<file path="src/rtl/wb_pkg.sv">
// Shared types for the write buffer: entry layout, depth/pointer sizing and pointer wrap.
package wb_pkg;

   localparam int WB_LOG_DEPTH  = 2;
   localparam int WB_ADDR_WIDTH = 8;
   localparam int WB_DATA_WIDTH = 32;

   localparam int DEPTH     = 2 ** WB_LOG_DEPTH;
   localparam int PTR_WIDTH = WB_LOG_DEPTH;

   typedef logic [PTR_WIDTH-1:0] ptr_t;
   typedef logic [PTR_WIDTH:0]   cnt_t;

   localparam cnt_t FULL_CNT = cnt_t'(DEPTH);

   typedef struct packed {
      logic [WB_ADDR_WIDTH-1:0] addr;
      logic [WB_DATA_WIDTH-1:0] data;
   } wb_entry_t;

   // DEPTH is a power of two, so natural overflow of the pointer is the wrap.
   function automatic ptr_t ptr_inc(input ptr_t p);
      return p + ptr_t'(1);
   endfunction

endpackage

</file>
<file path="src/rtl/wb_lookup.sv">
// Youngest-first address match over the buffer entries.
// Purely combinational; no state, no backpressure.
module wb_lookup
   import wb_pkg::*;
#(
   parameter int N  = DEPTH,
   parameter int PW = PTR_WIDTH
) (
   input  wb_entry_t                i_entries [N],
   input  logic [N-1:0]             i_valid,
   input  logic [PW-1:0]            i_wptr,
   input  logic [WB_ADDR_WIDTH-1:0] i_addr,
   output logic                     o_hit,
   output logic [WB_DATA_WIDTH-1:0] o_data
);

   logic [PW-1:0] w_idx;

   // Walk oldest slot to youngest so the last match written is the youngest one.
   always_comb begin
      o_hit  = 1'b0;
      o_data = '0;
      w_idx  = '0;
      for (int i = N; i >= 1; i--) begin
         w_idx = i_wptr - PW'(i);
         if (i_valid[w_idx] && (i_entries[w_idx].addr == i_addr)) begin
            o_hit  = 1'b1;
            o_data = i_entries[w_idx].data;
         end
      end
   end

endmodule

</file>
<file path="src/rtl/write_buffer.sv">
// FIFO store buffer between write-through cache and memory, with newest-match lookup (option WB_COALESCE_EN).
// Latency: accepted store is presented to memory the cycle after acceptance; no bypass.
// Backpressure: wr_ready drops when full; head holds while mem_wr_ready is low.
module write_buffer
   import wb_pkg::*;
#(
   parameter int LOG_DEPTH  = WB_LOG_DEPTH,
   parameter int DATA_WIDTH = WB_DATA_WIDTH,
   parameter int ADDR_WIDTH = WB_ADDR_WIDTH
) (
   input  logic                  clk,
   input  logic                  rst,
   input  logic                  wr_valid,
   output logic                  wr_ready,
   input  logic [ADDR_WIDTH-1:0] wr_addr,
   input  logic [DATA_WIDTH-1:0] wr_data,
   output logic                  mem_wr_valid,
   input  logic                  mem_wr_ready,
   output logic [ADDR_WIDTH-1:0] mem_wr_addr,
   output logic [DATA_WIDTH-1:0] mem_wr_data,
   input  logic [ADDR_WIDTH-1:0] lk_addr,
   output logic                  lk_hit,
   output logic [DATA_WIDTH-1:0] lk_data,
   output logic [LOG_DEPTH:0]    count,
   output logic                  drained
);

   ptr_t       r_rptr;
   ptr_t       r_wptr;
   cnt_t       r_count;
   wb_entry_t  r_mem [DEPTH];

   logic             w_full;
   logic             w_push;
   logic             w_pop;
   logic             w_merge_hit;
   logic [DEPTH-1:0] w_vmask;
   ptr_t             w_off;
   wb_entry_t        w_head;

   assign w_full = (r_count == FULL_CNT);

`ifdef WB_COALESCE_EN
   ptr_t w_young;
   assign w_young = r_wptr - ptr_t'(1);
   // With two or more entries the youngest is never the head being presented, so it is safe to rewrite.
   assign w_merge_hit = (r_count >= cnt_t'(2)) && (r_mem[w_young].addr == wr_addr);
`else
   assign w_merge_hit = 1'b0;
`endif

   assign wr_ready     = !w_full || w_merge_hit;
   assign w_push       = wr_valid && wr_ready && !w_merge_hit;
   assign mem_wr_valid = (r_count != '0);
   assign w_pop        = mem_wr_valid && mem_wr_ready;
   assign drained      = (r_count == '0);
   assign count        = r_count;

   assign w_head      = r_mem[r_rptr];
   assign mem_wr_addr = w_head.addr;
   assign mem_wr_data = w_head.data;

   always_ff @(posedge clk or posedge rst) begin
      if (rst) begin
         r_rptr  <= '0;
         r_wptr  <= '0;
         r_count <= '0;
      end else begin
         if (w_push) r_wptr <= ptr_inc(r_wptr);
         if (w_pop)  r_rptr <= ptr_inc(r_rptr);
         if (w_push && !w_pop)
            r_count <= r_count + cnt_t'(1);
         else if (w_pop && !w_push)
            r_count <= r_count - cnt_t'(1);
      end
   end

   // Entry storage needs no reset: occupancy alone decides which slots are live.
   always_ff @(posedge clk) begin
      if (w_push)
         r_mem[r_wptr] <= wb_entry_t'{addr: wr_addr, data: wr_data};
`ifdef WB_COALESCE_EN
      else if (wr_valid && w_merge_hit)
         r_mem[w_young].data <= wr_data;
`endif
   end

   always_comb begin
      w_vmask = '0;
      w_off   = '0;
      for (int j = 0; j < DEPTH; j++) begin
         w_off      = ptr_t'(j) - r_rptr;
         w_vmask[j] = ({1'b0, w_off} < r_count);
      end
   end

   wb_lookup #(
      .N  (DEPTH),
      .PW (PTR_WIDTH)
   ) u_lookup (
      .i_entries (r_mem),
      .i_valid   (w_vmask),
      .i_wptr    (r_wptr),
      .i_addr    (lk_addr),
      .o_hit     (lk_hit),
      .o_data    (lk_data)
   );

endmodule

</file>
<file path="config.mk">
export PLATFORM = ihp-sg13g2
export DESIGN_NAME = write_buffer
export DESIGN_NICKNAME = d
export VERILOG_FILES = /design/src/rtl/wb_pkg.sv /design/src/rtl/wb_lookup.sv /design/src/rtl/write_buffer.sv
export SDC_FILE = /design/constraint.sdc
export NUM_CORES = 1
export LEC_CHECK = 0
export ABC_CLOCK_PERIOD_IN_PS = 4700
export BUFFER_PORTS_ARGS = -buffer_cell sg13g2_buf_1
export CORE_ASPECT_RATIO = 1.4
export CORE_UTILIZATION = 53
export CTS_CLUSTER_SIZE = 4
export DETAILED_ROUTE_END_ITERATION = 8
export PLACE_DENSITY_LB_ADDON = 0.1
export SLEW_MARGIN = 20
export SYNTH_ARGS = -nofsm -noshare
export SYNTH_HDL_FRONTEND = slang
export SYNTH_SLANG_ARGS = --single-unit
export TNS_END_PERCENT = 10
</file>
<file path="constraint.sdc">
create_clock -name clk -period 4.7 [get_ports clk]
set_input_delay 0.94 -clock clk [delete_from_list [all_inputs] [get_ports clk]]
set_output_delay 0.94 -clock clk [all_outputs]
set_load 0.01 [all_outputs]
</file>
==> results of run 1 <==
## cell families (layout without fill, tap and decap cells)
| family | count (synthesis) | in the layout | share of synthesized area |
|---|---|---|---|
| other | 1 | 160 | 0.0002816 |
| AO/OA/AOI/OAI | 128 | 128 | 0.05025 |
| multiplexers | 405 | 405 | 0.3840 |
| flip-flops | 167 | 167 | 0.3174 |
| buffers and inverters | 316 | 366 | 0.1418 |
| XOR/XNOR | 40 | 40 | 0.02252 |
| AND/OR/NAND/NOR | 222 | 222 | 0.08376 |
## synth_stat cells, types with 2 or more instances
library cell / number / area share
nand3_1: 7 / 0.0025
mux4_1: 126 / 0.19
and2_1: 19 / 0.0067
buf_16: 16 / 0.028
xor2_1: 16 / 0.0090
nor3_2: 9 / 0.0057
nor2b_1: 34 / 0.012
nor2_2: 2 / 0.00084
buf_2: 42 / 0.015
dfrbpq_1: 167 / 0.32
a22oi_1: 2 / 0.00084
nor2_1: 31 / 0.0087
a221oi_1: 2 / 0.0011
nor4_2: 15 / 0.013
nor3_1: 43 / 0.015
inv_1: 38 / 0.0080
nor4_1: 4 / 0.0017
buf_1: 164 / 0.046
o21ai_1: 47 / 0.017
buf_8: 38 / 0.035
nand2_1: 47 / 0.013
mux2_1: 259 / 0.18
mux2_2: 20 / 0.015
nand2b_1: 3 / 0.0011
nand4_1: 3 / 0.0013
buf_4: 17 / 0.0096
a21o_1: 33 / 0.016
xnor2_1: 24 / 0.014
a21oi_1: 44 / 0.015
## worst register-to-register path: stages (launching register included)
cell and delay [ns]:
dfrbpq_1 0.21, buf_1 0.14, nand2_1 0.06, and2_1 0.24
inv_1 0.07, nor3_1 0.61, buf_1 0.37, buf_1 0.27
mux2_1 0.21
## metrics by stage
stage,worst slack [ns],power (mW),hold slack (ns)
after detailed placement,0.9787,8.215,0.3518
after floorplan,1.824,7.726,0.3174
after CTS,0.5951,9.745,0.3590
after global placement,0.9958,8.182,0.3464
final,0.6808,9.700,0.3574
after global routing,0.3040,10.28,0.3728
## worst min-delay path by stage
stage / depth (start not counted) / endpoint
after global placement: 1 / r_mem[101]$_DFFE_PP_
after global routing: 1 / r_mem[94]$_DFFE_PP_
after floorplan: 1 / r_mem[9]$_DFFE_PP_
after CTS: 1 / r_mem[45]$_DFFE_PP_
after detailed placement: 1 / r_mem[45]$_DFFE_PP_
final: 1 / r_mem[121]$_DFFE_PP_
## routing by layer
metal,GRT usage,up-vias
Metal1,-,4995
Metal2,0.2468,4454
Metal3,0.1568,160
Metal4,0.001952,2
Metal5,0,-
## power groups by stage
stage	clock [mW]	combinational (mW)	sequential, mW
2_1_floorplan	0	4.70	3.02
3_3_place_gp	0	4.65	3.53
3_5_place_dp	0	4.66	3.55
4_1_cts	1.51	4.69	3.54
5_1_grt	1.59	5.06	3.64
6_report	1.50	4.67	3.54
## registers in the layout, indices dropped and copies added, names as in the netlist
register and count:
r_mem 160, r_rptr 2, count 3, r_wptr 2
## layout make-up
type / instances / area (um^2)
sequential: 167 / 8181
multi-input combinational: 795 / 13930
tie: 160 / 1161
fill: 2529 / 20730
clock inverter: 7 / 38.10
inverter: 39 / 214.1
clock buffer: 49 / 1504
timing repair buffer: 271 / 1985
==> impl_metrics.py, run 1 <==
metrics = {
    "clock_network": {
        "ctsResizeCount": 0,
        "insertion_delay_ns": 0.38,
        "holdBufCountCts": 0,
        "cts.htree.levels": 5,
        "post-cts-setup-buffers": 0,
        "cts_sinks": 167,
        "clk_path_buf_depth": 3,
        "cts_root_buffer": "buf_8",
        "cts_tree": "done",
        "cts_buffers": 49,
        "cts.clk_slew.worst_paths_ns": 0.03,
    },
    "floorplanning": {
        "start_util": 0.5399,
        "die_w_um": 221.4,
        "fp.dieH_um": 295.9,
        "num_rows": 68,
        "taps": 0,
        "die_area_um2": 65520,
        "io_pins": 131,
        "core_um2": 47750,
    },
    "timing": {
        "fin_worst_skew_ns": 0.007828,
        "drv_fanout": 1,
        "slew_violations": 0,
        "fmax_mhz": 248.8,
        "final_hold_viol_count": 0,
        "setup_viol": 0,
        "worst_slew_pin_slew_ns": 0.7920,
        "rsz0062_at_grt": "false",
        "finalCritPeriodShare": 0.8552,
        "fin_crit_ns": 4.019,
        "relSlewSlack": 0.6841,
        "setup_tns_ns": 0,
    },
    "setup_path": {
        "startpoint": "r_wptr[0]$_DFFE_PP0P_",
        "worstReg2RegStart": "count[2]$_DFFE_PP0P_",
        "crit_chain": "buf_1, buf_1, mux2_2, mux2_1, xnor2_1, nand4_1, nor4_2, buf_1, buf_1, mux2_2, a21o_1, buf_1",
        "cp.arrival_ns": 3.08,
        "slowest_stage": "buf_1",
        "worst-path-stages": 12,
        "endpoint_kind": "primary output",
        "endpoint": "lk_data[26]",
        "path_buf_inv": 5,
        "cp_max_fo": 8,
        "rr_worst_depth": 8,
        "crit_type": "reg2out",
        "worstPathRequired_ns": 3.76,
        "rrSetupSlack_ns": 2.38,
        "crit_family": "buffers and inverters",
        "r2r-end": "r_mem[145]$_DFFE_PP_",
        "cpPeakStageDelay_ns": 0.33,
        "crit_top_cell": "buf_1",
        "start_kind": "register",
    },
    "detailed_routing": {
        "ant_nets": 0,
        "detail_route.vias_per_cell": 6.459,
        "wl_metal2_um": 26390,
        "num_vias": 9611,
        "wl_um": 49300,
        "drt-pass1-iter-count": 4,
        "drt_iter0_drc": 554,
        "route.detailed.drc": 0,
        "route.metal4.wl_um": 1189,
        "highest_layer": "Metal5",
        "routedWlPerCell_um": 33.13,
        "wl_metal3_um": 21720,
    },
    "power": {
        "pwr-share-clk": 0.154,
        "net-switching-power_mw": 3.140,
        "power_density_nw_per_um2": 359.0,
        "total_leakage_power_nw": 1464,
        "combPwrFrac": 0.481,
        "ir_drop_mv": 4.479,
        "seq_power_share": 0.365,
        "switching_share": 0.3237,
        "p_int_mw": 6.559,
    },
    "global_routing": {
        "grt_overflow": 0,
        "grt_max_degree": 17,
        "antenna_found_initial": 0,
        "grt_pass1_wl_um": 75110,
        "grt_usage": 0.09950,
        "grt_pass1_vias": 10210,
    },
    "worst_hold_path": {
        "hp-start": "r_mem[121]$_DFFE_PP_",
        "min_path_type": "reg2reg",
    },
    "logic_synthesis": {
        "yosys_most_used_dff": "dfrbpq_1",
        "syn_area_um2": 25780,
        "synth.avg_cell_area_um2": 20.15,
        "synthDistinctLibCells": 36,
        "synth.yosys.warnings": 1,
        "netlist_instances": 1279,
        "seq_area_frac_synth": 0.3174,
        "ys_ff_latch": 167,
    },
    "final_layout": {
        "n_antenna_cell": 0,
        "syn_to_final_growth_pct": 4.814,
        "post-route-util": 0.5659,
        "design_area_um2": 27020,
        "layout-drive-gt1-share": 0.06788,
        "nets": 1535,
        "mostFrequentLayoutCells": "buf_1 (267), mux2_1 (259), dfrbpq_1 (167)",
        "layout_commonest_cell": "buf_1",
        "instances_no_fill": 1488,
    },
    "place": {
        "postPlaceCellArea_um2": 25480,
        "gp_congestion": 0.5024,
        "dp_hpwl_um": 37580,
        "placed_cells": 1432,
        "io_buffers": 130,
    },
    "flow_run": {
        "maxCapViolations": 0,
    },
    "run_status": {
        "failed_checks": "fanout limit",
        "status": "finished with violations",
    },
}
No activity file was read; power rests on OpenSTA's default activity.
==> run 2: changes to the inputs <==
--- a/config.mk
+++ b/config.mk
@@ -11,6 +11,7 @@
 export CORE_UTILIZATION = 53
 export CTS_CLUSTER_SIZE = 4
 export DETAILED_ROUTE_END_ITERATION = 8
+export GPL_TIMING_DRIVEN = 0
 export PLACE_DENSITY_LB_ADDON = 0.1
 export SLEW_MARGIN = 20
 export SYNTH_ARGS = -nofsm -noshare
==> impl_metrics.py, run 2 (synthesis results as in run 1) <==
metrics = {
    "place": {
        "io_buffers": 121,
        "postPlaceCellArea_um2": 28490,
        "dp_slack_ns": 0.05759,
        "gp_congestion": 0.5084,
        "dp_hpwl_um": 52670,
        "placed_cells": 1653,
    },
    "clock_network": {
        "insertion_delay_ns": 0.38,
        "cts_sinks": 167,
        "cts.htree.levels": 5,
        "cts_root_buffer": "buf_8",
        "post-cts-setup-buffers": 0,
        "clk_path_buf_depth": 3,
        "holdBufCountCts": 0,
        "cts.clk_slew.worst_paths_ns": 0.03,
        "cts_tree": "done",
        "cts_buffers": 49,
    },
    "power": {
        "total_leakage_power_nw": 1318,
        "combPwrFrac": 0.586,
        "pwr-share-clk": 0.138,
        "power_mw": 10.98,
        "net-switching-power_mw": 3.756,
        "ir_drop_mv": 3.644,
        "power_density_nw_per_um2": 365.5,
        "seq_power_share": 0.276,
        "p_int_mw": 7.223,
        "switching_share": 0.3421,
    },
    "timing": {
        "worst_slack_ns": 0.2013,
        "slew_violations": 0,
        "finalCritPeriodShare": 0.9572,
        "setup_tns_ns": 0,
        "whs_ns": 0.3619,
        "fin_crit_ns": 4.499,
        "fmax_mhz": 222.3,
        "setup_viol": 0,
        "rsz0062_at_grt": "false",
        "relSlewSlack": 0.7572,
        "fin_worst_skew_ns": 0.01456,
        "final_hold_viol_count": 0,
        "drv_fanout": 1,
        "worst_slew_pin_slew_ns": 0.6088,
    },
    "setup_path": {
        "rrSetupSlack_ns": 1.72,
        "crit_type": "reg2out",
        "cpPeakStageDelay_ns": 0.40,
        "endpoint_kind": "primary output",
        "slowest_stage": "buf_1",
        "cp.arrival_ns": 3.56,
        "crit_chain": "buf_16, buf_16, buf_2, buf_8, buf_1, buf_4, buf_1, buf_2, buf_1, buf_16, buf_1, mux4_1, mux2_1, a21o_1, buf_1",
        "crit_top_cell": "buf_1",
        "path_buf_inv": 12,
        "worstPathRequired_ns": 3.76,
        "start_kind": "register",
        "cp_max_fo": 8,
        "crit_family": "buffers and inverters",
    },
    "floorplanning": {
        "start_util": 0.5399,
        "fp.dieH_um": 295.9,
        "io_pins": 131,
        "die_w_um": 221.4,
        "die_area_um2": 65520,
        "taps": 0,
        "core_um2": 47750,
        "num_rows": 68,
    },
    "detailed_routing": {
        "wl_um": 66960,
        "detail_route.vias_per_cell": 6.606,
        "num_vias": 11290,
        "drt_iter0_drc": 970,
        "ant_nets": 0,
        "route.detailed.drc": 0,
        "routedWlPerCell_um": 39.18,
        "drt-pass1-iter-count": 5,
    },
    "final_layout": {
        "mostFrequentLayoutCells": "buf_1 (375), mux2_1 (259), dfrbpq_1 (167)",
        "n_antenna_cell": 0,
        "layout-drive-gt1-share": 0.1252,
        "multi_input_area_um2": 13930,
        "layout_commonest_cell": "buf_1",
        "nets": 1756,
        "design_area_um2": 30040,
        "instances_no_fill": 1709,
        "register_area_um2": 8181,
        "largest-register": "r_mem",
        "syn_to_final_growth_pct": 16.54,
        "fillerInstances": 2426,
        "post-route-util": 0.6292,
        "largest_register_ffs": 160,
    },
    "global_routing": {
        "antenna_found_initial": 0,
        "grt_usage": 0.1342,
        "grt_max_degree": 17,
        "grt_pass1_wl_um": 95620,
        "grt_pass1_vias": 11340,
        "grt_overflow": 0,
    },
    "run_status": {
        "status": "finished with violations",
        "failed_checks": "fanout limit",
    },
    "flow_run": {
        "maxCapViolations": 0,
    },
    "worst_hold_path": {
        "min_path_type": "reg2reg",
    },
}
## run 2: changes by cell type in the layout (fill, tap and decap cells not counted), sizes merged
| cell | previous run | this run |
|---|---|---|
| buf | 320 | 541 |
## run 2: final timing paths
path	start	endpoint	cells past startpoint
min in group asynchronous	rst	r_wptr[0]$_DFFE_PP0P_	2
max in group asynchronous	rst	count[2]$_DFFE_PP0P_	2
min	r_mem[49]$_DFFE_PP_	r_mem[49]$_DFFE_PP_	1
max	r_wptr[0]$_DFFE_PP0P_	lk_data[19]	15
min reg2reg	r_mem[49]$_DFFE_PP_	r_mem[49]$_DFFE_PP_	1
max reg2reg	r_wptr[0]$_DFFE_PP0P_	r_mem[7]$_DFFE_PP_	14
## run 2: area by class of cell
class | instances | area share
clock inverter | 7 | 0.001268
timing repair buffer | 215 | 0.05218
tie | 160 | 0.03865
clock buffer | 49 | 0.05007
sequential | 167 | 0.2723
inverter | 39 | 0.007127
multi-input combinational | 795 | 0.4639
buffer | 277 | 0.1145
## run 2: what timing repair did
| action | CTS | global route |
|---|---|---|
| endpoints found under the setup margin | 8 | 1 |
| pin swaps | 0 | 0 |
| resized for setup | 3 | 1 |
## run 2: worst register-to-register path, delay by kind of cell (launching register included)
family	cells	stage delay, ns
multiplexers	1	0.20
AND/OR/NAND/NOR	1	0.14
buffers and inverters	12	2.28
flip-flops	1	0.21
## run 2: layer usage
metal	GRT usage	wire length, um	share of wire
Metal2	0.3354	33390	0.50
Metal3	0.1926	26690	0.40
Metal5	0	74	0.0011
Metal4	0.02343	6797	0.10
## run 2: power by group through the flow
stage / registers [mW] / logic, mW / clock network (mW)
floorplan: 3.02 / 4.70 / 0
global placement: 3.04 / 6.05 / 0
detailed placement: 3.05 / 6.36 / 0
CTS: 3.04 / 6.39 / 1.52
global route: 3.07 / 6.84 / 1.59
finish: 3.04 / 6.43 / 1.51
==> run 3: changes to the inputs <==
--- a/config.mk
+++ b/config.mk
@@ -5,6 +5,7 @@
 export SDC_FILE = /design/constraint.sdc
 export NUM_CORES = 1
 export LEC_CHECK = 0
+export ABC_AREA = 1
 export ABC_CLOCK_PERIOD_IN_PS = 4700
 export BUFFER_PORTS_ARGS = -buffer_cell sg13g2_buf_1
 export CORE_ASPECT_RATIO = 1.4
==> impl_metrics.py, run 3 <==
metrics = {
    "setup_path": {
        "crit_type": "reg2out",
        "path_buf_inv": 14,
        "cp.arrival_ns": 3.48,
        "crit_chain": "buf_16, buf_16, buf_1, buf_16, buf_1, buf_16, buf_1, buf_8, buf_1, buf_2, buf_1, buf_2, buf_1, o21ai_1, nand2_1, o21ai_1, nand3_1, nand2_1, nand2_1, nand2_1, buf_1",
        "endpoint_kind": "primary output",
        "worstReg2RegStart": "r_wptr[0]$_DFFE_PP0P_",
        "cp_max_fo": 8,
        "rrSetupSlack_ns": 1.61,
        "crit_top_cell": "buf_1",
        "rr_worst_depth": 17,
        "slowest_stage": "buf_1",
        "start_kind": "register",
        "startpoint": "r_wptr[0]$_DFFE_PP0P_",
        "crit_family": "buffers and inverters",
        "cpPeakStageDelay_ns": 0.26,
        "r2r-end": "r_mem[80]$_DFFE_PP_",
        "worstPathRequired_ns": 3.76,
    },
    "floorplanning": {
        "taps": 0,
        "die_area_um2": 64230,
        "die_w_um": 219.3,
        "num_rows": 67,
        "io_pins": 131,
        "core_um2": 46560,
        "start_util": 0.5411,
        "fp.dieH_um": 293.0,
    },
    "final_layout": {
        "post-route-util": 0.6427,
        "mostFrequentLayoutCells": "nand2_1 (594), buf_1 (330), o21ai_1 (314)",
        "largest-register": "r_mem",
        "nets": 2605,
        "layout_commonest_cell": "nand2_1",
        "design_area_um2": 29920,
        "syn_to_final_growth_pct": 18.78,
        "fillerInstances": 2572,
        "n_antenna_cell": 0,
        "layout-drive-gt1-share": 0.1071,
        "largest_register_ffs": 160,
    },
    "detailed_routing": {
        "drt_iter0_drc": 1481,
        "routedWlPerCell_um": 29.33,
        "drt-pass1-iter-count": 5,
        "ant_nets": 0,
        "num_vias": 16140,
        "route.detailed.drc": 0,
        "detail_route.vias_per_cell": 6.308,
        "wl_um": 75030,
    },
    "global_routing": {
        "grt_max_degree": 17,
        "grt_overflow": 0,
        "grt_pass1_wl_um": 111400,
        "grt_pass1_vias": 15240,
        "grt_usage": 0.1537,
        "antenna_found_initial": 0,
    },
    "clock_network": {
        "holdBufCountCts": 0,
        "cts_tree": "done",
        "cts_root_buffer": "buf_8",
        "cts_buffers": 49,
        "post-cts-setup-buffers": 0,
        "insertion_delay_ns": 0.38,
        "clk_path_buf_depth": 3,
        "ctsResizeCount": 0,
        "cts.htree.levels": 5,
        "cts.clk_slew.worst_paths_ns": 0.03,
        "cts_sinks": 167,
    },
    "place": {
        "io_buffers": 126,
        "dp_hpwl_um": 60740,
        "postPlaceCellArea_um2": 28380,
        "gp_congestion": 0.5065,
    },
    "timing": {
        "fin_crit_ns": 4.423,
        "whs_ns": 0.3068,
        "fin_worst_skew_ns": 0.005388,
        "fmax_mhz": 226.1,
        "drv_fanout": 1,
        "worst_slew_pin_slew_ns": 0.3457,
        "slew_violations": 0,
        "setup_tns_ns": 0,
        "setup_viol": 0,
        "relSlewSlack": 0.8621,
        "final_hold_viol_count": 0,
        "finalCritPeriodShare": 0.9412,
        "rsz0062_at_grt": "false",
    },
    "worst_hold_path": {
        "hold_end": "r_mem[48]$_DFFE_PP_",
        "min_path_type": "reg2reg",
        "hp-start": "r_mem[48]$_DFFE_PP_",
        "hold_depth": 2,
    },
    "logic_synthesis": {
        "synthDistinctLibCells": 32,
        "ys_ff_latch": 167,
        "syn_area_um2": 25190,
        "yosysMostFrequentCell": "nand2_1",
        "seq_area_frac_synth": 0.3248,
        "synth.avg_cell_area_um2": 12.21,
        "synth_area_leaders": "dfrbpq_1 (32%), nand2_1 (17%), o21ai_1 (11%), a21oi_1 (7.4%), nand2_2 (3.5%)",
        "synth.yosys.warnings": 1,
        "synth_commonest_cells": "nand2_1 (594), o21ai_1 (314), a21oi_1 (205), dfrbpq_1 (167), inv_1 (122)",
        "yosys_most_used_dff": "dfrbpq_1",
        "netlist.area_leader.share": 0.3248,
        "synth_top_cell_by_area": "dfrbpq_1",
        "netlist_instances": 2063,
    },
    "run_status": {
        "failed_checks": "fanout limit",
        "status": "finished with violations",
    },
    "power": {
        "total_leakage_power_nw": 1208,
        "power_mw": 10.05,
        "ir_drop_mv": 12.34,
        "power_density_nw_per_um2": 336.0,
    },
    "flow_run": {
        "maxCapViolations": 0,
    },
}
[run 3: routing by layer]
layer   part of all wire  GRT usage  vias to the layer above  wire, um
Metal3              0.41     0.2255                     1119     30940
Metal4              0.13    0.03047                       56      9505
Metal2              0.46     0.3782                     7273     34170
Metal1                 -          -                     7687         -
Metal5            0.0055          0                        -       414
[run 3: logic make-up after synthesis]
group,count (synthesis),synth area share
compound gates,567,0.2082
xor+xnor,24,0.01383
buf+inv,301,0.1256
flops,167,0.3248
mux,24,0.01729
other cells,1,0.0002881
simple gates,979,0.3100
[run 3: layout make-up]
class | instances | area (um^2) | area share
clock inverter | 7 | 38.10 | 0.001273
tie | 160 | 1161 | 0.03881
sequential | 167 | 8181 | 0.2734
buffer | 175 | 2453 | 0.08198
multi-input combinational | 1594 | 13840 | 0.4625
inverter | 126 | 711.2 | 0.02377
timing repair buffer | 280 | 2036 | 0.06803
clock buffer | 49 | 1504 | 0.05027
[run 3: worst register-to-register path, stage by stage, from the launching register on]
cell and delay [ns]:
dfrbpq_1 0.21, buf_16 0.10, buf_16 0.07, buf_1 0.21
buf_16 0.14, buf_1 0.23, buf_16 0.14, buf_1 0.20
buf_8 0.13, buf_1 0.19, buf_2 0.15, buf_1 0.26
buf_2 0.18, nand3_1 0.09, buf_2 0.17, buf_2 0.14
buf_1 0.22, o21ai_1 0.14
[run 3: power breakdown]
group / internal [mW] / switching (mW)
clock network: 1.01 / 0.487
registers: 2.83 / 0.417
logic: 1.92 / 3.39
[run 3: worst max-delay path by stage]
stage | cells after the start | to
2_1_floorplan | 14 | lk_data[3]
3_3_place_gp | 13 | lk_data[6]
3_5_place_dp | 22 | lk_data[3]
4_1_cts | 22 | lk_data[3]
5_1_grt | 21 | lk_data[31]
6_report | 21 | lk_data[31]
[run 3: per-stage QoR]
| step | instances | setup WS (ns) |
|---|---|---|
| after global routing | 2558 | 0.02880 |
| after global placement | 2348 | 1.596 |
| after floorplan | 2222 | 1.931 |
| after detailed placement | 2502 | 0.6630 |
| after CTS | 2558 | 0.2337 |
| final | 2558 | 0.2766 |
